The PDK used here is IHP SG13G2 with a modified .lib file: the timing, capacitance and power values were changed, while the .lef, .gds and wire RC files are unchanged. All results below are for the modified .lib, and differ from what the original PDK gives.

## src/rtl/req_codec_pkg.sv

```systemverilog
// req_codec_pkg
// Shared constants and helpers for the 12-line request code path.
// Codes: 0 = no request, 1..12 = request line code-1, 13..15 = illegal.
// Contents:
//   N_REQ, CODE_W, CODE_NONE, CODE_MAX  - code space constants
//   code_to_mask(code)                  - one-hot of code-1, zero for 0 and 13..15
//   code_legal(code)                    - 1 for codes 0..12
package req_codec_pkg;

   localparam int                N_REQ     = 12;
   localparam int                CODE_W    = 4;
   localparam logic [CODE_W-1:0] CODE_NONE = 4'd0;
   localparam logic [CODE_W-1:0] CODE_MAX  = 4'd12;

   // Compare against every legal code so 0 and 13..15 fall out as an empty mask.
   function automatic logic [N_REQ-1:0] code_to_mask(input logic [CODE_W-1:0] code);
      logic [N_REQ-1:0] m;
      m = '0;
      for (int i = 0; i < N_REQ; i++)
         m[i] = (code == CODE_W'(i + 1));
      return m;
   endfunction

   function automatic logic code_legal(input logic [CODE_W-1:0] code);
      return (code <= CODE_MAX);
   endfunction

endpackage

```

## src/rtl/priority_encoder_12_4.sv

```systemverilog
// priority_encoder_12_4
// Combinational 12-to-4 priority encoder; highest set bit wins.
// Ports:
//   r     in  12  request vector
//   code  out  4  k for highest set r[k-1], 0 when r is empty
module priority_encoder_12_4
   import req_codec_pkg::*;
(
   input  logic [N_REQ-1:0]  r,
   output logic [CODE_W-1:0] code
);

   // Ascending scan: later (higher) bits overwrite lower ones.
   always_comb begin
      code = CODE_NONE;
      for (int i = 0; i < N_REQ; i++)
         if (r[i]) code = CODE_W'(i + 1);
   end

endmodule

```

## src/rtl/req_popcount_12.sv

```systemverilog
// req_popcount_12
// Combinational population count of a 12-bit vector.
// Ports:
//   vec  in  12  vector to count
//   cnt  out  4  number of set bits (0..12)
module req_popcount_12
   import req_codec_pkg::*;
(
   input  logic [N_REQ-1:0]  vec,
   output logic [CODE_W-1:0] cnt
);

   always_comb begin
      cnt = '0;
      for (int i = 0; i < N_REQ; i++)
         cnt = cnt + {{(CODE_W-1){1'b0}}, vec[i]};
   end

endmodule

```

## src/rtl/req_vector_decoder_12.sv

```systemverilog
// req_vector_decoder_12
// Rebuilds a registered 12-bit pending-request vector from request codes.
// Bits set by accepted in_code stay pending until cleared through clr_code.
// Optional feature macro: REQ_DECODER_TOP_EN adds top_code, the registered
// priority encoding of req.
// Ports:
//   clk        in   1   rising-edge clock
//   reset_n    in   1   asynchronous active-low reset
//   in_valid   in   1   request code valid
//   in_ready   out  1   pend_cnt below MAX_PENDING
//   in_code    in   4   0 no-op, 1..12 set bit code-1, 13..15 illegal
//   clr_valid  in   1   clear strobe (never back-pressured)
//   clr_code   in   4   bit to clear, same encoding as in_code
//   req        out  12  pending vector
//   req_any    out  1   OR of req
//   pend_cnt   out  4   popcount of req
//   err        out  1   sticky illegal-code flag
//   top_code   out  4   (REQ_DECODER_TOP_EN only) highest pending code, 0 if none
module req_vector_decoder_12
   import req_codec_pkg::*;
#(
   parameter int MAX_PENDING = 12
)(
   input  logic              clk,
   input  logic              reset_n,
   input  logic              in_valid,
   output logic              in_ready,
   input  logic [CODE_W-1:0] in_code,
   input  logic              clr_valid,
   input  logic [CODE_W-1:0] clr_code,
   output logic [N_REQ-1:0]  req,
   output logic              req_any,
   output logic [CODE_W-1:0] pend_cnt,
   output logic              err
`ifdef REQ_DECODER_TOP_EN
   ,
   output logic [CODE_W-1:0] top_code
`endif
);

   localparam logic [CODE_W-1:0] MAX_CNT = CODE_W'(MAX_PENDING);

   logic              accept;
   logic              illegal;
   logic [N_REQ-1:0]  set_mask;
   logic [N_REQ-1:0]  clr_mask;
   logic [N_REQ-1:0]  req_next;
   logic [CODE_W-1:0] cnt_next;

   // Ready looks only at registered occupancy; a same-cycle clear frees a
   // slot for the following cycle, not this one.
   assign in_ready = (pend_cnt < MAX_CNT);
   assign accept   = in_valid & in_ready;

   assign set_mask = accept    ? code_to_mask(in_code)  : '0;
   assign clr_mask = clr_valid ? code_to_mask(clr_code) : '0;
   assign illegal  = (accept & ~code_legal(in_code)) | (clr_valid & ~code_legal(clr_code));

   // Set is applied after clear so a same-bit collision leaves the bit pending.
   assign req_next = (req & ~clr_mask) | set_mask;

   req_popcount_12 u_popcount (
      .vec (req_next),
      .cnt (cnt_next)
   );

   always_ff @(posedge clk or negedge reset_n) begin
      if (!reset_n) begin
         req      <= '0;
         req_any  <= 1'b0;
         pend_cnt <= '0;
         err      <= 1'b0;
      end else begin
         req      <= req_next;
         req_any  <= |req_next;
         pend_cnt <= cnt_next;
         err      <= err | illegal;
      end
   end

`ifdef REQ_DECODER_TOP_EN
   logic [CODE_W-1:0] top_next;

   priority_encoder_12_4 u_top_enc (
      .r    (req_next),
      .code (top_next)
   );

   always_ff @(posedge clk or negedge reset_n) begin
      if (!reset_n) top_code <= CODE_NONE;
      else          top_code <= top_next;
   end
`endif

endmodule
```

## config.mk

```make
export PLATFORM = ihp-sg13g2
export DESIGN_NAME = req_vector_decoder_12
export DESIGN_NICKNAME = d
export VERILOG_FILES = /design/src/rtl/req_codec_pkg.sv /design/src/rtl/priority_encoder_12_4.sv /design/src/rtl/req_popcount_12.sv /design/src/rtl/req_vector_decoder_12.sv
export SDC_FILE = /design/constraint.sdc
export NUM_CORES = 1
export LEC_CHECK = 0
export BUFFER_PORTS_ARGS = -buffer_cell sg13g2_buf_2
export CAP_MARGIN = 20
export CORE_MARGIN = 20
export CORE_UTILIZATION = 56
export CTS_CLUSTER_DIAMETER = 150
export DETAILED_ROUTE_END_ITERATION = 10
export LIB_FILES = /design/modified/sg13g2_stdcell_typ_1p20V_25C.lib
export MAX_ROUTING_LAYER = Metal4
export PLACE_DENSITY = 0.92
export SETUP_SLACK_MARGIN = 0.15
export SYNTH_ARGS = -nofsm -noshare
export SYNTH_HDL_FRONTEND = slang
export SYNTH_HIERARCHICAL = 1
export SYNTH_SLANG_ARGS = --single-unit
```

## constraint.sdc

```tcl
create_clock -name clk -period 2.8 [get_ports clk]
set_input_delay 0.28 -clock clk [delete_from_list [all_inputs] [get_ports clk]]
set_output_delay 0.28 -clock clk [all_outputs]
set_load 0.005 [all_outputs]
```

## ihp-sg13g2_excerpts/config.mk

```make
# Excerpt of ihp-sg13g2/config.mk
# A value set with ?= is a default, which the design's own settings replace.
export DONT_USE_CELLS += \
sg13g2_lgcp_1 \
sg13g2_sighold \
sg13g2_slgcp_1 \
sg13g2_dfrbp_2
export MIN_ROUTING_LAYER    ?= Metal2
export MAX_ROUTING_LAYER    ?= Metal5
```

## ihp-sg13g2_excerpts/tech.lef

```lef
# Excerpt of ihp-sg13g2/lef/sg13g2_tech.lef
LAYER Metal1
  TYPE ROUTING ;
  DIRECTION HORIZONTAL ;
  PITCH 0.42 ;
  WIDTH 0.16 ;
END Metal1
LAYER Metal2
  TYPE ROUTING ;
  DIRECTION VERTICAL ;
  PITCH 0.48 ;
  WIDTH 0.20 ;
END Metal2
LAYER Metal3
  TYPE ROUTING ;
  DIRECTION HORIZONTAL ;
  PITCH 0.42 ;
  WIDTH 0.20 ;
END Metal3
LAYER Metal4
  TYPE ROUTING ;
  DIRECTION VERTICAL ;
  PITCH 0.48 ;
  WIDTH 0.20 ;
END Metal4
LAYER Metal5
  TYPE ROUTING ;
  DIRECTION HORIZONTAL ;
  PITCH 0.42 ;
  WIDTH 0.20 ;
END Metal5
# Excerpt of ihp-sg13g2/lef/sg13g2_stdcell.lef
SITE CoreSite
  CLASS CORE ;
  SIZE 0.48 BY 3.78 ;
END CoreSite
```

## ihp-sg13g2_excerpts/setRC.tcl

```tcl
# Excerpt of ihp-sg13g2/setRC.tcl
# kohm/um and pF/um, for estimates until the routed wires are extracted.
set_layer_rc -layer Metal2 -resistance 2.53519E-03 -capacitance 1.69121E-04
set_layer_rc -layer Metal3 -resistance 1.54329E-03 -capacitance 1.82832E-04
set_layer_rc -layer Metal4 -resistance 6.31424E-04 -capacitance 1.66454E-04
set_layer_rc -layer Metal5 -resistance 6.84051E-04 -capacitance 8.57431E-05
set_wire_rc -signal -resistance 2.07259E-03 -capacitance 1.73072E-04
set_wire_rc -clock -resistance 2.48603E-03 -capacitance 1.44812E-04
```

## ihp-sg13g2_excerpts/modified/cells.lib

```liberty
/* modified .lib (not the original values) */
/* An excerpt, not the whole library; the values are the modified ones that the flow read. It holds,
   for a selection of cell families, the type with the most instances after synthesis (run 1). Some
   cells of the worst setup path after synthesis (run 1) are included. Some of that path's arcs have
   their delay table, with only the index points near the path's slews and loads. Of an arc's
   conditions, only those that set its delay on the path are kept. Further tables are examples, with
   their first few index points only. Other cells, attributes and tables are omitted. */
/* /design/modified/sg13g2_stdcell_typ_1p20V_25C.lib (modified) */
library (sg13g2_stdcell_typ_1p20V_25C) {
  delay_model : table_lookup;
  capacitive_load_unit (1,pf);
  leakage_power_unit : "1pW";
  time_unit : "1ns";
  voltage_unit : "1V";
  nom_voltage : 1.2;
  power_lut_template (POWER_7x7ds1) {
    variable_1 : input_transition_time;
    variable_2 : total_output_net_capacitance;
  }
  lu_table_template (TIMING_DELAY_7x7ds1) {
    variable_1 : input_net_transition;
    variable_2 : total_output_net_capacitance;
  }
  power_lut_template (passive_POWER_7x1ds1) {
    variable_1 : input_transition_time;
  }
  cell (sg13g2_a21o_1) {
    area : 12.7008;
    cell_leakage_power : 98.1435;
    pin (X) {
      direction : "output";
      function : "((A1*A2)+B1)";
      max_capacitance : 0.3;
    }
    pin (A1) {
      direction : "input";
      capacitance : 0.00255453;
      rise_capacitance : 0.00254738;
      fall_capacitance : 0.00256168;
    }
    pin (A2) {
      direction : "input";
      capacitance : 0.0026389;
      rise_capacitance : 0.00268031;
      fall_capacitance : 0.00259748;
    }
    pin (B1) {
      direction : "input";
      capacitance : 0.00247373;
      rise_capacitance : 0.0025342;
      fall_capacitance : 0.00241327;
    }
  }
  cell (sg13g2_a21oi_2) {
    area : 14.5152;
    pin (Y) {
      direction : "output";
      function : "!((A1*A2)+B1)";
      max_capacitance : 0.6;
      timing () {
        related_pin : "B1";
        timing_sense : negative_unate;
        timing_type : combinational;
        when : "(A1 * !A2)";
        cell_rise (TIMING_DELAY_7x7ds1) {
          index_1 ("0.0966, 0.174, 0.3294");
          index_2 ("0.001, 0.0468");
          values ( \
            "0.0719992, 0.231553", \
            "0.0884741, 0.268505", \
            "0.110881, 0.333418" \
          );
        }
      }
    }
    pin (A1) {
      direction : "input";
      capacitance : 0.00546426;
      rise_capacitance : 0.00541262;
      fall_capacitance : 0.00551588;
    }
    pin (A2) {
      direction : "input";
      capacitance : 0.00571546;
      rise_capacitance : 0.00580108;
      fall_capacitance : 0.00562985;
    }
    pin (B1) {
      direction : "input";
      capacitance : 0.0053017;
      rise_capacitance : 0.00543475;
      fall_capacitance : 0.00516865;
    }
  }
  cell (sg13g2_and2_1) {
    area : 9.072;
    cell_leakage_power : 71.5572;
    pin (X) {
      direction : "output";
      function : "(A*B)";
      max_capacitance : 0.3;
      timing () {
        related_pin : "A";
        timing_sense : positive_unate;
        timing_type : combinational;
        cell_rise (TIMING_DELAY_7x7ds1) {
          index_1 ("0.0186, 0.0966");
          index_2 ("0.001, 0.0234, 0.039");
          values ( \
            "0.08022, 0.163449, 0.21633", \
            "0.11917, 0.203576, 0.256365" \
          );
        }
      }
    }
    pin (A) {
      direction : "input";
      capacitance : 0.00200862;
      rise_capacitance : 0.00201005;
      fall_capacitance : 0.00200718;
    }
    pin (B) {
      direction : "input";
      capacitance : 0.00200353;
      rise_capacitance : 0.00204571;
      fall_capacitance : 0.00196136;
    }
  }
  cell (sg13g2_buf_1) {
    area : 7.2576;
    cell_leakage_power : 52.9522;
    pin (X) {
      direction : "output";
      function : "A";
      max_capacitance : 0.3;
      timing () {
        related_pin : "A";
        timing_sense : positive_unate;
        timing_type : combinational;
        cell_rise (TIMING_DELAY_7x7ds1) {
          index_1 ("0.0186, 0.0966");
          index_2 ("0.001, 0.0234, 0.039");
          values ( \
            "0.0362817, 0.08418, 0.11599", \
            "0.0605712, 0.108936, 0.140799" \
          );
        }
      }
    }
    pin (A) {
      direction : "input";
      capacitance : 0.00169754;
      rise_capacitance : 0.00171955;
      fall_capacitance : 0.00167554;
    }
  }
  cell (sg13g2_dfrbpq_1) {
    area : 48.9888;
    cell_leakage_power : 377.782;
    pin (Q) {
      direction : "output";
      function : "IQ";
      max_capacitance : 0.3;
      timing () {
        related_pin : "CLK";
        timing_sense : non_unate;
        timing_type : rising_edge;
        cell_rise (TIMING_DELAY_7x7ds1) {
          index_1 ("0.0186, 0.0966");
          index_2 ("0.001, 0.0234");
          values ( \
            "0.139118, 0.197185", \
            "0.172556, 0.231135" \
          );
        }
      }
    }
    pin (CLK) {
      direction : "input";
      capacitance : 0.00271429;
      rise_capacitance : 0.00290996;
      fall_capacitance : 0.002486;
      internal_power () {
        rise_power (passive_POWER_7x1ds1) {
          index_1 ("0.0186, 0.0966, 0.174");
          values ( \
            "0.0161283, 0.0155643, 0.0156029" \
          );
        }
      }
    }
    pin (D) {
      direction : "input";
      capacitance : 0.00139123;
      rise_capacitance : 0.00138134;
      fall_capacitance : 0.00140113;
    }
    pin (RESET_B) {
      direction : "input";
      capacitance : 0.00498493;
      rise_capacitance : 0.00499466;
      fall_capacitance : 0.00497681;
    }
    ff (IQ,IQN) {
      clear : "RESET_B'";
      clocked_on : "CLK";
      next_state : "D";
    }
  }
  cell (sg13g2_inv_1) {
    area : 5.4432;
    cell_leakage_power : 35.2818;
    pin (Y) {
      direction : "output";
      function : "!(A)";
      max_capacitance : 0.3;
      timing () {
        related_pin : "A";
        timing_sense : negative_unate;
        timing_type : combinational;
        cell_rise (TIMING_DELAY_7x7ds1) {
          index_1 ("0.0186, 0.0966");
          index_2 ("0.001, 0.0234, 0.039");
          values ( \
            "0.0199478, 0.08235, 0.124293", \
            "0.0386384, 0.123558, 0.167172" \
          );
        }
      }
    }
    pin (A) {
      direction : "input";
      capacitance : 0.00217926;
      rise_capacitance : 0.00221859;
      fall_capacitance : 0.00213994;
    }
  }
  cell (sg13g2_mux2_1) {
    area : 18.144;
    cell_leakage_power : 241.412;
    pin (X) {
      direction : "output";
      function : "(!S*A0)+(S*A1)";
      max_capacitance : 0.3;
      timing () {
        related_pin : "A0";
        timing_sense : positive_unate;
        timing_type : combinational;
        cell_rise (TIMING_DELAY_7x7ds1) {
          index_1 ("0.0186, 0.0966, 0.174");
          index_2 ("0.001, 0.0234");
          values ( \
            "0.0878716, 0.166418", \
            "0.127371, 0.206288", \
            "0.154251, 0.234161" \
          );
        }
      }
    }
    pin (A0) {
      direction : "input";
      capacitance : 0.00280836;
      rise_capacitance : 0.00285124;
      fall_capacitance : 0.00276546;
    }
    pin (A1) {
      direction : "input";
      capacitance : 0.00291346;
      rise_capacitance : 0.00295617;
      fall_capacitance : 0.00287074;
    }
    pin (S) {
      direction : "input";
      capacitance : 0.00510081;
      rise_capacitance : 0.00514756;
      fall_capacitance : 0.00505407;
    }
  }
  cell (sg13g2_nand2b_1) {
    area : 9.072;
    cell_leakage_power : 118.329;
    pin (Y) {
      direction : "output";
      function : "!(!A_N*B)";
      max_capacitance : 0.3;
      timing () {
        related_pin : "A_N";
        timing_sense : positive_unate;
        timing_type : combinational;
        cell_fall (TIMING_DELAY_7x7ds1) {
          index_1 ("0.0186, 0.0966");
          index_2 ("0.001, 0.0234, 0.039");
          values ( \
            "0.0745539, 0.188836, 0.26509", \
            "0.112881, 0.22787, 0.304307" \
          );
        }
      }
    }
    pin (A_N) {
      direction : "input";
      capacitance : 0.00192827;
      rise_capacitance : 0.00195401;
      fall_capacitance : 0.00190254;
    }
    pin (B) {
      direction : "input";
      capacitance : 0.00260182;
      rise_capacitance : 0.00270359;
      fall_capacitance : 0.00250005;
    }
  }
  cell (sg13g2_nand3b_1) {
    area : 12.7008;
    pin (Y) {
      direction : "output";
      function : "!(!A_N*B*C)";
      max_capacitance : 0.3;
      timing () {
        related_pin : "A_N";
        timing_sense : positive_unate;
        timing_type : combinational;
        cell_fall (TIMING_DELAY_7x7ds1) {
          index_1 ("0.0186, 0.0966, 0.174");
          index_2 ("0.001, 0.0234");
          values ( \
            "0.0906162, 0.254728", \
            "0.128174, 0.292308", \
            "0.151287, 0.315509" \
          );
        }
      }
    }
    pin (A_N) {
      direction : "input";
      capacitance : 0.0019114;
      rise_capacitance : 0.00193717;
      fall_capacitance : 0.00188563;
    }
    pin (B) {
      direction : "input";
      capacitance : 0.00255686;
      rise_capacitance : 0.00264776;
      fall_capacitance : 0.00246595;
    }
    pin (C) {
      direction : "input";
      capacitance : 0.00257126;
      rise_capacitance : 0.00267559;
      fall_capacitance : 0.00246694;
    }
  }
  cell (sg13g2_nor2_1) {
    area : 7.2576;
    cell_leakage_power : 41.4618;
    pin (Y) {
      direction : "output";
      function : "!(A+B)";
      max_capacitance : 0.3;
    }
    pin (A) {
      direction : "input";
      capacitance : 0.00212848;
      rise_capacitance : 0.00210853;
      fall_capacitance : 0.00214843;
    }
    pin (B) {
      direction : "input";
      capacitance : 0.00204334;
      rise_capacitance : 0.00209494;
      fall_capacitance : 0.00199174;
    }
  }
  cell (sg13g2_nor4_1) {
    area : 10.8864;
    pin (Y) {
      direction : "output";
      function : "!(A+B+C+D)";
      max_capacitance : 0.3;
      timing () {
        related_pin : "B";
        timing_sense : negative_unate;
        timing_type : combinational;
        cell_rise (TIMING_DELAY_7x7ds1) {
          index_1 ("0.0186, 0.0966");
          index_2 ("0.001, 0.0234, 0.039");
          values ( \
            "0.149814, 0.510052, 0.757428", \
            "0.183647, 0.545544, 0.79373" \
          );
        }
      }
    }
    pin (A) {
      direction : "input";
      capacitance : 0.00209072;
      rise_capacitance : 0.00206668;
      fall_capacitance : 0.00211476;
    }
    pin (B) {
      direction : "input";
      capacitance : 0.0021021;
      rise_capacitance : 0.00209571;
      fall_capacitance : 0.00210848;
    }
    pin (C) {
      direction : "input";
      capacitance : 0.00208063;
      rise_capacitance : 0.00209032;
      fall_capacitance : 0.00207094;
    }
    pin (D) {
      direction : "input";
      capacitance : 0.00198281;
      rise_capacitance : 0.00204712;
      fall_capacitance : 0.00191851;
    }
  }
  cell (sg13g2_o21ai_1) {
    area : 9.072;
    cell_leakage_power : 98.7792;
    pin (Y) {
      direction : "output";
      function : "!((A1+A2)*B1)";
      max_capacitance : 0.3;
      timing () {
        related_pin : "A1";
        timing_sense : negative_unate;
        timing_type : combinational;
        cell_rise (TIMING_DELAY_7x7ds1) {
          index_1 ("0.0186, 0.0966");
          index_2 ("0.001, 0.0234, 0.039");
          values ( \
            "0.0835519, 0.279534, 0.41373", \
            "0.119185, 0.32004, 0.45459" \
          );
        }
      }
      internal_power () {
        related_pin : "B1";
        rise_power (POWER_7x7ds1) {
          index_1 ("0.0186, 0.0966");
          index_2 ("0.001, 0.0234, 0.039");
          values ( \
            "0.00264099, 0.00344187, 0.00342998", \
            "0.00240182, 0.0030738, 0.00313457" \
          );
        }
      }
    }
    pin (A1) {
      direction : "input";
      capacitance : 0.00273096;
      rise_capacitance : 0.00280599;
      fall_capacitance : 0.00265593;
    }
    pin (A2) {
      direction : "input";
      capacitance : 0.00270589;
      rise_capacitance : 0.00285731;
      fall_capacitance : 0.00255446;
    }
    pin (B1) {
      direction : "input";
      capacitance : 0.0025998;
      rise_capacitance : 0.00267269;
      fall_capacitance : 0.00252691;
    }
  }
  cell (sg13g2_or2_1) {
    area : 9.072;
    cell_leakage_power : 74.6817;
    pin (X) {
      direction : "output";
      function : "(A+B)";
      max_capacitance : 0.3;
      timing () {
        related_pin : "A";
        timing_sense : positive_unate;
        timing_type : combinational;
        cell_rise (TIMING_DELAY_7x7ds1) {
          index_1 ("0.0186, 0.0966");
          index_2 ("0.001, 0.0234, 0.039");
          values ( \
            "0.0434024, 0.0942026, 0.127646", \
            "0.0720184, 0.123222, 0.156706" \
          );
        }
      }
    }
    pin (A) {
      direction : "input";
      capacitance : 0.00209844;
      rise_capacitance : 0.00209041;
      fall_capacitance : 0.00210646;
    }
    pin (B) {
      direction : "input";
      capacitance : 0.00195255;
      rise_capacitance : 0.00199662;
      fall_capacitance : 0.00190848;
    }
  }
  cell (sg13g2_xnor2_1) {
    area : 14.5152;
    cell_leakage_power : 186.976;
    pin (Y) {
      direction : "output";
      function : "!(A^B)";
      max_capacitance : 0.3;
      timing () {
        related_pin : "B";
        timing_sense : non_unate;
        timing_type : combinational;
        cell_rise (TIMING_DELAY_7x7ds1) {
          index_1 ("0.0966, 0.174, 0.3294");
          index_2 ("0.001, 0.0234");
          values ( \
            "0.0701584, 0.201087", \
            "0.086664, 0.232962", \
            "0.109003, 0.288763" \
          );
        }
      }
      internal_power () {
        related_pin : "B";
        rise_power (POWER_7x7ds1) {
          index_1 ("0.0186, 0.0966");
          index_2 ("0.001, 0.0234");
          values ( \
            "0.00692055, 0.00689179", \
            "0.0066272, 0.00676435" \
          );
        }
      }
    }
    pin (A) {
      direction : "input";
      capacitance : 0.00511583;
      rise_capacitance : 0.00514603;
      fall_capacitance : 0.00508563;
    }
    pin (B) {
      direction : "input";
      capacitance : 0.00463036;
      rise_capacitance : 0.00464975;
      fall_capacitance : 0.00461098;
    }
  }
  cell (sg13g2_xor2_1) {
    area : 14.5152;
    pin (X) {
      direction : "output";
      function : "(A^B)";
      max_capacitance : 0.3;
      timing () {
        related_pin : "A";
        timing_sense : non_unate;
        timing_type : combinational;
        cell_fall (TIMING_DELAY_7x7ds1) {
          index_1 ("0.0966, 0.174, 0.3294");
          index_2 ("0.001, 0.0234, 0.039, 0.0648");
          values ( \
            "0.0681732, 0.164016, 0.224012, 0.322242", \
            "0.0858652, 0.194062, 0.256508, 0.355834", \
            "0.110483, 0.243664, 0.313337, 0.419061" \
          );
        }
      }
    }
    pin (A) {
      direction : "input";
      capacitance : 0.0052282;
      rise_capacitance : 0.00529042;
      fall_capacitance : 0.00516596;
    }
    pin (B) {
      direction : "input";
      capacitance : 0.00467341;
      rise_capacitance : 0.00474726;
      fall_capacitance : 0.00459955;
    }
  }
}
```

Results with the modified .lib:
# Word-level counts from Yosys, hierarchy flattened
# Index checks and enable logic that the tools add are counted.
[totals]
regBits = 18
latch_bits = 0
ramBits = 0
romBits = 0
in_bits = 12
out_inout_bits = 19
wordCells = 55
mem_count = 0
[classes]
add_sub_neg = 11
multipliers = 0
div = 0
magnitude_cmp = 3
eq_ne = 24
shift = 0
n_mux = 2
n_bitwise = 10
n_reduce_logical = 1
[ops]
columns = ["operator", "n"]
rows = [
  ["$add 4x1->4", 10],
  ["$eq 4x4->1 const B", 10],
  ["$eq 4x3->1 const B", 8],
  ["$mux 12", 2],
  ["$eq 4x2->1 const B", 4],
  ["$and 12x12->12", 1],
  ["$not 12->12", 1],
  ["$or 12x12->12", 1],
  ["$reduce_or 12->1", 1],
  ["$eq 4x1->1 const B", 2],
  ["$le 4x4->1 const B", 2],
  ["$lt 4x4->1 const B", 1],
  ["$and 1x1->1", 3],
  ["$add 1x1->2", 1],
  ["$not 1->1", 2],
  ["$or 1x1->1", 2],
]

# Logic depth before layout (Yosys ltp)
# Gate-level depths: netlist (run 1).
[logic_depth]
depth_word = 16
depth_mapped = 13

# Hierarchy
# Netlist (run 1), hierarchy kept.
[by_module_without_submodules]
columns = ["module", "n_inst", "cells_each", "area_per_inst_um2", "seq_area_each_um2"]
rows = [
  ["req_vector_decoder_12", 1, 80, 1504.1, 881.8],
  ["req_popcount_12", 1, 98, 1023.2, 0.0],
]

# Least setup slack after synthesis (run 1)
# No wires, ideal clock.
[synth_path]
path_type = "in2reg"
startpoint = "input in_code[3]"
endpoint = "register pend_cnt[3]"
setup_time_ps = 125
arrival_time_ps = 1925
t_required_ps = 2675
setup_slack_ps = 750
path_stages = 11
path_cell_list = "nand2b_1 -> nand3b_1 -> o21ai_1 -> xnor2_1 -> xnor2_1 -> xnor2_1 -> xor2_1 -> a21oi_2 -> nor4_1 -> nor4_1 -> nand4_1"
[synth_via]
elab_cells_between_ends = 25
[synth_lines]
columns = ["item", "line", "rtl"]
rows = [
  ["from (decl)", "req_vector_decoder_12.sv:28", "input logic [CODE_W-1:0] in_code,"],
  ["$eq 4x2->1", "req_codec_pkg.sv:20", "m[i] = (code == CODE_W'(i + 1));"],
  ["$mux 12", "req_vector_decoder_12.sv:55", "assign set_mask = accept ? code_to_mask(in_code) : '0;"],
  ["$or 12x12->12", "req_vector_decoder_12.sv:60", "assign req_next = (req & ~clr_mask) | set_mask;"],
  ["via req_next[2]", "req_vector_decoder_12.sv:47", "logic [N_REQ-1:0] req_next;"],
  ["$add 4x1->4 (10 in a row)", "req_popcount_12.sv:16", "cnt = cnt + {{(CODE_W-1){1'b0}}, vec[i]};"],
  ["via cnt_next[3]", "req_vector_decoder_12.sv:48", "logic [CODE_W-1:0] cnt_next;"],
  ["to (signal assigned)", "req_vector_decoder_12.sv:76", "pend_cnt <= cnt_next;"],
  ["to (decl)", "req_vector_decoder_12.sv:33", "output logic [CODE_W-1:0] pend_cnt,"],
]
# The timed path passes the listed nets, and every way through them passes these cells.

# Final worst setup path (run 1)
[layout_path]
startpoint = "input in_code[3]"
endpoint = "register pend_cnt[2]"
[layout_via]
elab_chain_len = 14
elab_cells_between_ends = 25
[layout_lines]
columns = ["item", "line"]
rows = [
  ["$eq 4x2->1", "req_codec_pkg.sv:20"],
  ["$mux 12", "req_vector_decoder_12.sv:55"],
  ["$or 12x12->12", "req_vector_decoder_12.sv:60"],
  ["via req_next[1]", "req_vector_decoder_12.sv:47"],
  ["$add 1x1->2", "req_popcount_12.sv:16"],
  ["$add 4x1->4 (10 in a row)", "req_popcount_12.sv:16"],
  ["via cnt_next[2]", "req_vector_decoder_12.sv:48"],
]
# The timed path passes the listed nets, and every way through them passes these cells.

# Use of the excerpt's cells after synthesis (run 1)
[synth_cells_by_type]
columns = ["cell_type", "n", "total_area_um2"]
rows = [
  ["o21ai_1", 28, 254.0],
  ["dfrbpq_1", 18, 881.8],
  ["xnor2_1", 12, 174.2],
  ["nand2b_1", 12, 108.9],
  ["nor2_1", 10, 72.6],
  ["or2_1", 8, 72.6],
  ["nor4_1", 6, 65.3],
  ["and2_1", 6, 54.4],
  ["a21o_1", 5, 63.5],
  ["nand3b_1", 5, 63.5],
  ["a21oi_2", 3, 43.5],
  ["xor2_1", 3, 43.5],
  ["buf_1", 3, 21.8],
  ["inv_1", 3, 16.3],
  ["mux2_1", 2, 36.3],
  ["types not in the excerpt (13)", 54, 555.1],
  ["total", 178, 2527.3],
]

# Cell delays on the worst setup path before layout (run 1)
# No wires, ideal clock.
[synth_path_start]
path_type = "in2reg"
input_arrival_ns = 0.2800
[synth_arcs]
columns = ["cell_type", "arc", "edge_in_out", "in_slew_ns", "fanout", "output_load_pF", "arc_delay_ns", "out_arrival_ns"]
rows = [
  ["nand2b_1", "A_N to Y", "fall to fall", 0.0000, 4, 0.0079, 0.1005, 0.3805],
  ["nand3b_1", "A_N to Y", "fall to fall", 0.0708, 2, 0.0053, 0.1473, 0.5279],
  ["o21ai_1", "A1 to Y", "fall to rise", 0.0891, 4, 0.0112, 0.2069, 0.7347],
  ["xnor2_1", "A to Y", "rise to rise", 0.1859, 2, 0.0094, 0.1458, 0.8805],
  ["xnor2_1", "B to Y", "rise to rise", 0.1128, 5, 0.0157, 0.1616, 1.0421],
  ["xnor2_1", "A to Y", "rise to rise", 0.1619, 2, 0.0104, 0.1467, 1.1887],
  ["xor2_1", "A to X", "rise to fall", 0.1234, 6, 0.0235, 0.1748, 1.3635],
  ["a21oi_2", "B1 to Y", "fall to rise", 0.1463, 7, 0.0146, 0.1340, 1.4975],
  ["nor4_1", "C to Y", "rise to fall", 0.1131, 1, 0.0021, 0.0897, 1.5872],
  ["nor4_1", "B to Y", "fall to rise", 0.0787, 1, 0.0027, 0.2029, 1.7900],
  ["nand4_1", "B to Y", "rise to fall", 0.1493, 1, 0.0014, 0.1346, 1.9246],
]
[synth_capture]
arrival_time_ns = 1.9246
t_required_ns = 2.6747
setup_slack_ns = 0.7501

Results with the modified .lib:
==> results of run 1 <==
area by class of cell:
type                    count  area (um2)
fillers                   213        1340
clock buffers               7        74.4
inverters                   3        16.3
multi-input cells         154        1610
flip-flops and latches     18         882
repair buffers             42         367
worst reg2reg max path, stage by stage, from the launching register on:
cell and delay (ns):
dfrbpq_1 0.16, and2_1 0.12, inv_1 0.08, nand4_1 0.33
o21ai_1 0.20, buf_2 0.09, xnor2_1 0.15, xnor2_1 0.17
xor2_1 0.29, a21oi_2 0.19, nor4_1 0.23, o21ai_1 0.13
nand4_1 0.09
logic make-up after synthesis:
family                    count (synthesis)  share of synthesized area
buffers and inverters                     6                     0.0151
DFF                                      18                      0.349
xor gates and xnor gates                 15                     0.0861
and+or+nand+nor                          93                      0.355
muxes                                     3                     0.0223
AOI/OAI and AO/OA                        43                      0.172
report_power, final:
part           internal, uW  switching [uW]
clock network          84.4            54.3
logic                   378             446
registers               688            23.9
cells in the mapped netlist, types with 5 or more instances:
master	count
a21o_1	5
and2_1	6
nand3b_1	5
or2_1	8
nor4_1	6
nand2_1	9
dfrbpq_1	18
o21ai_1	28
xnor2_1	12
nand4_1	11
nand2b_1	12
nor3_1	8
nand3_1	9
nor2_1	10
per-layer routing:
layer / routed length [um] / vias up / global-route usage
Metal1: - / 753 / -
Metal2: 2860 / 733 / 0.191
Metal3: 2340 / 69 / 0.0941
Metal4: 394 / 0 / 0.00305
Metal5: 0 / - / -
sequential cells by signal, indices dropped and copies added, names as in the netlist:
signal / cells
req_any: 1
pend_cnt: 4
req: 12
err: 1
per-stage QoR:
stage | area (um2) | util
finish | 2950 | 0.687
global route | 2950 | 0.687
CTS | 2900 | 0.675
detailed placement | 2820 | 0.658
global placement | 2820 | 0.658
floorplan | 2530 | -
worst paths after layout:
| path | cells after the start | slack (ns) | end | from |
|---|---|---|---|---|
| max in group asynchronous | 3 | 2.13 | req[2] | reset_n |
| worst min-delay path | 1 | 0.29 | err | err |
| worst max-delay path | 12 | 0.38 | pend_cnt[2] | in_code[3] |
| worst min register to register | 1 | 0.29 | err | err |
| min in group asynchronous | 1 | 0.32 | pend_cnt[0] | reset_n |
| worst max register to register | 12 | 0.45 | pend_cnt[2] | pend_cnt[2] |
layout by cell type (no fill, tap or decap), drive strengths merged:
master  netlist  routed
a21o          6       6
a21oi         6       6
a22oi         3       3
and2          6       6
and4          2       2
buf           3      49
dfrbpq       18      18
inv           3       3
mux2          3       3
nand2         9       9
nand2b       12      12
nand3         9       9
nand3b        5       5
nand4        11      11
nor2         10      10
nor2b         2       2
nor3          8       8
nor4          7       7
o21ai        28      28
or2           8       8
or3           4       4
xnor2        12      12
xor2          3       3
==> summary.txt, run 1 <==
Placed design
  – HPWL after DPL: around 4400 um
  – PortBufs: 30
  – Dpl cells: approximately 210
  – RD Place Congestion: 0.555
  – Pre-CTS setup slack: about 0.26 ns

GRT
  – Initial antenna violation count: 0
  – GRT Util Overall: 0.0957
  – Largest net degree at the start of global routing: 9
  – Total gr overflow: 0
  – First-pass GRT wire length: slightly below 9000 um
  – Vias in the first global route: 1439

STA
  – Pins Over Slew Limit: 0
  – RSZ-0062 raised after global routing: no
  – Smallest hold slack: between 0.2 and 0.3 ns
  – Max Clk Rate: between 0.4 and 0.5 GHz
  – Final WS setup: 0.385 ns
  – Minimum clock period: 2.42 ns
  – Count of final setup violators: 0
  – Worst Tran Pin Value: 0.410 ns
  – Max-fanout violation count: 0
  – TNS Setup: 0 ns
  – Slew margin rel.: 0.837
  – Layout Skew: 0.0106 ns
  – Tcrit/Tclk final: 0.863
  – Hold Vio Cnt, Final: 0

Detailed routing
  – Pre-Repair DR Iteration Count: 4
  – Vias per std cell: approximately 7
  – DR vias: 1555
  – DR iter-0 viols: 104
  – DRT Wirelength: 5600 um
  – Routed len/inst: ~25 um
  – DRC viols: 0
  – Detail Route Antenna Nets: 0

Layout
  – Fraction of layout cells with a size suffix above 1: 0.214
  – Antenna cells: 0
  – Nets: 236
  – Post-route insts no fill: 224
  – Area growth syn-to-layout: 16.6%

Synthesis
  – Mapped Nets: 190
  – Mapped Cells: 178
  – Top FF cell, synth: dfrbpq_1
  – Synth area leaders: dfrbpq_1 (35%), o21ai_1 (10%), xnor2_1 (6.9%)
  – Yosys top cell by area: dfrbpq_1
  – Post-synthesis cell type count: 28
  – Synth top area share: 0.349
  – Seq/Total Area, Yosys: 0.349
  – Average size of a mapped cell: 14.2 um2
  – Syn. warnings: 4
  – Mapped Area: 2530 um2
  – #FFs+latches synth: 18

Clock tree
  – CTS sink count: 18
  – CTS clk-pin slew, worst paths: about 0.040 ns
  – Worst skew pair latency: 0.13 ns
  – H-Tree Level Count: 2
  – Post-CTS Setup Bufs: 0
  – Cts repair resizes: 0
  – CTS tree: done
  – Clk buf depth: 2
  – Cts bufs inserted: 5
  – CTS root buf: buf_2
  – CTS Hold Bufs: 0

Critical path
  – Crit Path Max Fanout: 7
  – Critical path's top delay family: XOR/XNOR gates
  – Critical path class: primary input to flop
  – Most used cell along the critical path: xnor2_1
  – Crit end category: flop
  – CP peak stage delay: 0.30 ns
  – Critical Path Start Type: primary input
  – WP data arrival: 2.43 ns
  – Worst Path Buf+Inv: 1
  – WP data required: 2.81 ns
  – Critical path cell sequence: buf_2 -> nand2b_1 -> nor4_1 -> a21o_1 -> xnor2_1 -> xnor2_1 -> xnor2_1 -> xor2_1 -> a21oi_2 -> nor4_1 -> o21ai_1 -> nand4_1
  – CP max-delay cell: nor4_1

Power
  – Pwr Total: 1670 uW
  – Leak pwr: 0.0574 uW
  – Power per cell area: around 570 nW/um2
  – VDD IR-drop max: between 4 and 5 mV

Status
  – Outcome: complete, no violations

Floorplan
  – Die width: 107 um
  – Tap cells: 0
  – Core area: between 4000 and 5000 um2
  – Initial Util: 0.590
  – DIE HEIGHT: 107 um
  – Die Area: 11500 um2
  – Rows: 17
  – Num ports: 31

Flow run
  – Max-cap check violation count: 0

Min path
  – Min-delay worst type: flop to flop
Power figures use the tool's default switching activity.
==> inputs of run 2 (changes only) <==
PLACE_DENSITY = 0.81   (was 0.92)
Results with the modified .lib:
==> run 2 against run 1 <==
Effect of this change: first-iteration DRC count decreased by 33%; non-clock buffer count decreased by 2; routed wire length increased by 1.3%; critical path depth decreased by 1; setup slack improved by 0.051 ns; combinational power decreased by 1%.
==> summary.txt, run 2 (synthesis gave the netlist of run 1 again) <==
Detailed routing
  – Metal4 wire length: 445 um (+13%)
  – DR vias: 1534 (-1.4%)
  – DRT Wirelength: 5670 um (+1.3%)
  – Pre-Repair DR Iteration Count: 4 (unchanged)
  – DRC viols: 0 (unchanged)
  – Routed len/inst: 25.5 um (+2.2%)
  – WL Metal2: 2850 um (-0.42%)
  – Vias per std cell: 6.91 (-0.46%)
  – DR iter-0 viols: 70 (-33%)
  – Detail Route Antenna Nets: 0 (unchanged)
  – Wire length on Metal3: 2380 um (+1.5%)

Critical path
  – WP data required: 2.82 ns (about the same)
  – Critical path cell sequence: buf_2 -> nand2b_1 -> nand3b_1 -> o21ai_1 -> xnor2_1 -> xnor2_1 -> xor2_1 -> a21oi_2 -> nor4_1 -> o21ai_1 -> nand4_1
  – CP peak stage delay: 0.36 ns (+0.06 ns)
  – Critical Path Start Type: primary input
  – Crit Path Max Fanout: 7 (unchanged)
  – WP data arrival: 2.39 ns (-0.04 ns)
  – Flop2flop setup slack: 0.45 ns (about the same)
  – Crit end category: flop
  – CP max-delay cell: o21ai_1
  – Critical path class: primary input to flop

GRT
  – Initial antenna violation count: 0 (unchanged)
  – First-pass GRT wire length: 9010 um (+3.2%)
  – Total gr overflow: 0 (unchanged)
  – Largest net degree at the start of global routing: 9 (unchanged)
  – GRT Util Overall: 0.0995 (+0.00379)
  – GRT Max-Usage Layer: Metal2
  – Global-route Metal4 utilization: 0.00218 (-0.000870)
  – GRT Metal2 Usage: 0.198 (+0.00740)
  – Metal3 GRT Util: 0.0986 (+0.00457)
  – Vias in the first global route: 1456 (+1.2%)

STA
  – Layout Skew: 0.00548 ns (-0.00508 ns)
  – TNS Setup: 0 ns (unchanged)
  – Pins Over Slew Limit: 0 (unchanged)
  – Max-fanout violation count: 0 (unchanged)
  – Max Clk Rate: 0.423 GHz (+2.1%)
  – Worst Tran Pin Value: 0.503 ns (+0.0930 ns)
  – Hold Vio Cnt, Final: 0 (unchanged)
  – Tcrit/Tclk final: 0.844 (-0.0181)
  – Slew margin rel.: 0.799 (-0.0371)
  – Minimum clock period: 2.36 ns (-0.0508 ns)
  – RSZ-0062 raised after global routing: no
  – Count of final setup violators: 0 (unchanged)

Floorplan
  – Core area: 4290 um2 (unchanged)
  – Tap cells: 0 (unchanged)
  – DIE HEIGHT: 107 um (unchanged)
  – Die width: 107 um (unchanged)
  – Die Area: 11500 um2 (unchanged)
  – Initial Util: 0.590 (unchanged)
  – Num ports: 31 (unchanged)
  – Rows: 17 (unchanged)

Status
  – Outcome: complete, no violations

Clock tree
  – CTS root buf: buf_2
  – CTS sink count: 18 (unchanged)
  – CTS clk-pin slew, worst paths: 0.04 ns (about the same)
  – H-Tree Level Count: 2 (unchanged)
  – CTS tree: done
  – CTS Hold Bufs: 0 (unchanged)
  – Worst skew pair latency: 0.13 ns (about the same)
  – Cts bufs inserted: 5 (unchanged)
  – Clk buf depth: 2 (unchanged)

Layout
  – Antenna cells: 0 (unchanged)
  – Largest register FFs: 12 (unchanged)
  – Final Util: 0.683 (-0.00381)
  – Fraction of layout cells with a size suffix above 1: 0.212 (-0.00257)
  – Most frequent cells in the layout: buf_2 (38), o21ai_1 (28), dfrbpq_1 (18), nand2b_1 (12), xnor2_1 (12)
  – Commonest non-fill, non-tap cell in the layout: buf_2
  – Area growth syn-to-layout: 15.9%
  – Nets: 234 (-0.85%)
  – Top flop regs: req x12, pend_cnt x4
  – Biggest register: req

Placed design
  – HPWL after DPL: 4500 um (+2.1%)
  – PortBufs: 30 (unchanged)
  – RD Place Congestion: 0.596 (+7.5%)

Power
  – Combinational fraction of design power: 0.488 (-0.004)
  – VDD IR-drop max: 6.31 mV (+32%)
  – Clock Power Share: 0.085 (+0.002)
  – Sw Share: 0.314 (+0.00110)
  – Power per cell area: 569 nW/um2 (+0.18%)
  – Seq pwr share: 0.427 (+0.002)
  – P_sw: 524 uW (about the same)
  – Leak pwr: 0.0574 uW (about the same)
  – Int Power: 1140 uW (-0.53%)

Flow run
  – Max-cap check violation count: 0 (unchanged)

Min path
  – Min-delay worst type: flop to flop
-- run 2: changes by cell type in the layout (fill, tap and decap cells not counted), sizes merged --
cell,previous run,this run
buf,49,47
-- run 2: final timing paths --
check / to / from / depth (start not counted)
setup reg to reg: pend_cnt[2] / pend_cnt[2] / 11
min in group asynchronous: err / reset_n / 1
hold reg to reg: err / err / 1
max in group asynchronous: req[1] / reset_n / 3
hold / removal: err / err / 1
setup / recovery: pend_cnt[2] / in_code[3] / 11
-- run 2: area by class of cell --
class | count | area, um2
multi-input cells | 154 | 1610
clock buffers | 7 | 74.4
flip-flops and latches | 18 | 882
fillers | 225 | 1360
inverters | 3 | 16.3
repair buffers | 40 | 350
-- run 2: critical path, delay by kind of cell --
family | cells | cell delay (ns)
and+or+nand+nor | 4 | 0.67
AOI/OAI and AO/OA | 3 | 0.67
xor gates and xnor gates | 3 | 0.71
buffers and inverters | 1 | 0.05
-- run 2: timing repair --
action | in CTS | in global routing
endpoints found under the setup margin | 0 | 3
setup buffers | 0 | 4
resized for setup | 0 | 0
-- run 2: per-layer routing --
metal | vias to the layer above | part of all wire
Metal5 | - | 0
Metal4 | 0 | 0.078
Metal3 | 87 | 0.42
Metal2 | 699 | 0.50
Metal1 | 748 | -
-- run 2: power groups by stage --
| stage | logic [uW] | clock network [uW] | registers [uW] |
|---|---|---|---|
| after floorplan | 575 | 0 | 716 |
| after global placement | 762 | 0 | 715 |
| after detailed placement | 793 | 0 | 716 |
| after CTS | 796 | 142 | 711 |
| after global routing | 906 | 152 | 717 |
| final | 815 | 141 | 712 |
-- run 2: through the flow --
stage	hold WS (ns)	instances	setup slack, ns	cell area [um2]	power, uW
finish	0.313	222	0.435	2930	1670
global route	0.313	222	0.182	2930	1770
CTS	0.312	218	0.350	2900	1650
detailed placement	0.295	211	0.271	2820	1510
global placement	0.282	211	0.383	2820	1480
floorplan	0.278	178	0.750	2530	1290
==> inputs of run 3 (changes only) <==
CORE_UTILIZATION = 51   (was 56)
PLACE_DENSITY = 0.78   (was 0.81)
clock period = 2.1 ns   (was 2.8 ns; I/O delays follow)
Results with the modified .lib:
==> run 3 against run 2 <==
Effect of this change: setup slack worse by 0.38 ns; critical path depth grew 5; utilization up 8.4 points; largest power group unchanged; highest routed layer unchanged.
==> summary.txt, run 3 (synthesis gave the netlist of run 1 again) <==
Layout
  – Commonest non-fill, non-tap cell in the layout: buf_2
  – Top flop regs: req x12, pend_cnt x4
  – Nets: 281 (+20%)
  – Area growth syn-to-layout: 36.7%
  – Antenna cells: 0 (unchanged)
  – Largest register FFs: 12 (unchanged)
  – Post-route insts no fill: 269 (+21%)
  – Most frequent cells in the layout: buf_2 (45), buf_1 (39), o21ai_1 (28), dfrbpq_1 (17), xnor2_1 (12)
  – Fraction of layout cells with a size suffix above 1: 0.286 (+0.0745)
  – Biggest register: req

Flow run
  – Max-cap check violation count: 0 (unchanged)

Placed design
  – PortBufs: 30 (unchanged)
  – RD Place Congestion: 0.660 (+11%)
  – Pre-CTS setup slack: -0.130 ns (-0.401 ns)
  – HPWL after DPL: 4690 um (+4.2%)
  – Dpl cells: 235 (+11%)

STA
  – Worst Tran Pin Value: 0.304 ns (-0.199 ns)
  – TNS Setup: 0 ns (unchanged)
  – Count of final setup violators: 0 (unchanged)
  – RSZ-0062 raised after global routing: yes
  – Hold Vio Cnt, Final: 0 (unchanged)
  – Minimum clock period: 2.04 ns
  – Tcrit/Tclk final: 0.973
  – Max-fanout violation count: 0 (unchanged)
  – Smallest hold slack: 0.244 ns (-0.0696 ns)
  – Max Clk Rate: between 0.4 and 0.5 GHz
  – Pins Over Slew Limit: 0 (unchanged)
  – Layout Skew: 0.00420 ns (-0.00128 ns)
  – Final WS setup: 0.0566 ns (-0.379 ns)
  – Slew margin rel.: 0.879 (+0.0792)

GRT
  – Initial antenna violation count: 0 (unchanged)
  – GRT Util Overall: 0.0990 (-0.000458)
  – Total gr overflow: 0 (unchanged)
  – Vias in the first global route: 1609 (+11%)
  – First-pass GRT wire length: 9940 um (+10%)
  – Largest net degree at the start of global routing: 9 (unchanged)

Floorplan
  – Tap cells: 0 (unchanged)
  – Initial Util: 0.561 (-0.0283)
  – Rows: 17 (unchanged)
  – Num ports: 31 (unchanged)
  – Die Area: 12200 um2 (+6.1%)
  – Core area: 4500 um2 (+5.0%)
  – DIE HEIGHT: 110 um (+3.0%)
  – Die width: 110 um (+3.0%)

Critical path
  – Critical path class: primary input to flop
  – WP data arrival: 2.04 ns (-0.35 ns)
  – Crit Path Max Fanout: 5 (-2)
  – Crit end category: flop
  – Critical Path Start Type: primary input
  – WP data required: 2.10 ns (-0.72 ns)

Status
  – Outcome: complete, no violations

Detailed routing
  – DRC viols: 0 (unchanged)
  – Metal4 wire length: 605 um (+36%)
  – Pre-Repair DR Iteration Count: 4 (unchanged)
  – Routed len/inst: 25.4 um (-0.52%)
  – DR vias: 1778 (+16%)
  – Detail Route Antenna Nets: 0 (unchanged)
  – WL Metal2: 3400 um (+19%)
  – DR iter-0 viols: 146 (+110%)
  – Vias per std cell: 6.61 (-4.3%)
  – DRT Wirelength: 6840 um (+21%)
  – Wire length on Metal3: 2830 um (+19%)

Clock tree
  – CTS root buf: buf_4
  – H-Tree Level Count: 2 (unchanged)
  – CTS clk-pin slew, worst paths: 0.03 ns (about the same)
  – Worst skew pair latency: 0.13 ns (about the same)
  – Cts bufs inserted: 5 (unchanged)
  – Clk buf depth: 2 (unchanged)
  – CTS sink count: 18 (unchanged)
  – CTS tree: done

Min path
  – Min-delay worst type: primary input to asynchronous set/reset pin

Power
  – Leak pwr: 0.0539 uW (-6.1%)
  – VDD IR-drop max: 8.12 mV (+29%)
  – Power per cell area: 816 nW/um2 (+43%)
[run 3: changes by cell type in the layout (fill, tap and decap cells not counted), moves of 3 or more]
cell    before  now
buf_1        7   39
nor3_2       0    3
nor3_1       8    5
buf_2       38   45
buf_4        2    8
nor4_1       6    2
nor4_2       1    5
[run 3: through the flow]
step                 util  instance area (um2)  power [uW]
floorplan               -                 2530        1720
global placement    0.666                 3000        2100
detailed placement  0.666                 3000        2140
CTS                 0.726                 3270        2470
global route        0.767                 3450        2960
finish              0.767                 3450        2820
[run 3: where the power goes]
part | total, uW | internal (uW) | switching, uW
Clock | 246 | 168 | 78.2
Combinational | 1610 | 884 | 730
Sequential | 958 | 921 | 36.4
[run 3: path summary, 6_finish.rpt]
check                            startpoint  cells after the start           to  slack, ns
worst max register to register  pend_cnt[3]                     16  pend_cnt[3]       0.10
worst min register to register          err                      1          err       0.29
min in group clk                        err                      1          err       0.29
worst max-delay path            clr_code[3]                     16  pend_cnt[3]       0.06
max in group asynchronous           reset_n                      2       req[7]       1.65
worst min-delay path                reset_n                      1       req[0]       0.24
[run 3: final cells by class]
| class | count | area (um2) |
|---|---|---|
| sequential | 18 | 884 |
| inverter | 3 | 21.8 |
| timing repair buffer | 87 | 753 |
| fill | 184 | 1050 |
| clock buffer | 7 | 102 |
| multi-input combinational | 154 | 1690 |
[run 3: timing repair]
item,CTS,global route
resized for setup,8,18
hold buffers,0,0
setup endpoints to repair,3,3
setup buffers,13,14
pin swaps,10,17
[run 3: worst max-delay path: stages]
cell and delay [ns]:
buf_2 0.05, nand3b_1 0.11, buf_1 0.09, o21ai_1 0.19
o21ai_1 0.10, buf_2 0.07, xnor2_1 0.11, xnor2_1 0.16
a22oi_1 0.14, nand4_1 0.16, buf_2 0.08, buf_1 0.07
nand3_1 0.07, nand3_1 0.13, nor3_2 0.16, nand4_1 0.13
[run 3: layer usage]
metal   up-vias  track usage  share of wire
Metal3      107        0.104           0.41
Metal4        0      0.00196          0.089
Metal5        -            -              0
Metal1      844            -              -
Metal2      827        0.190           0.50
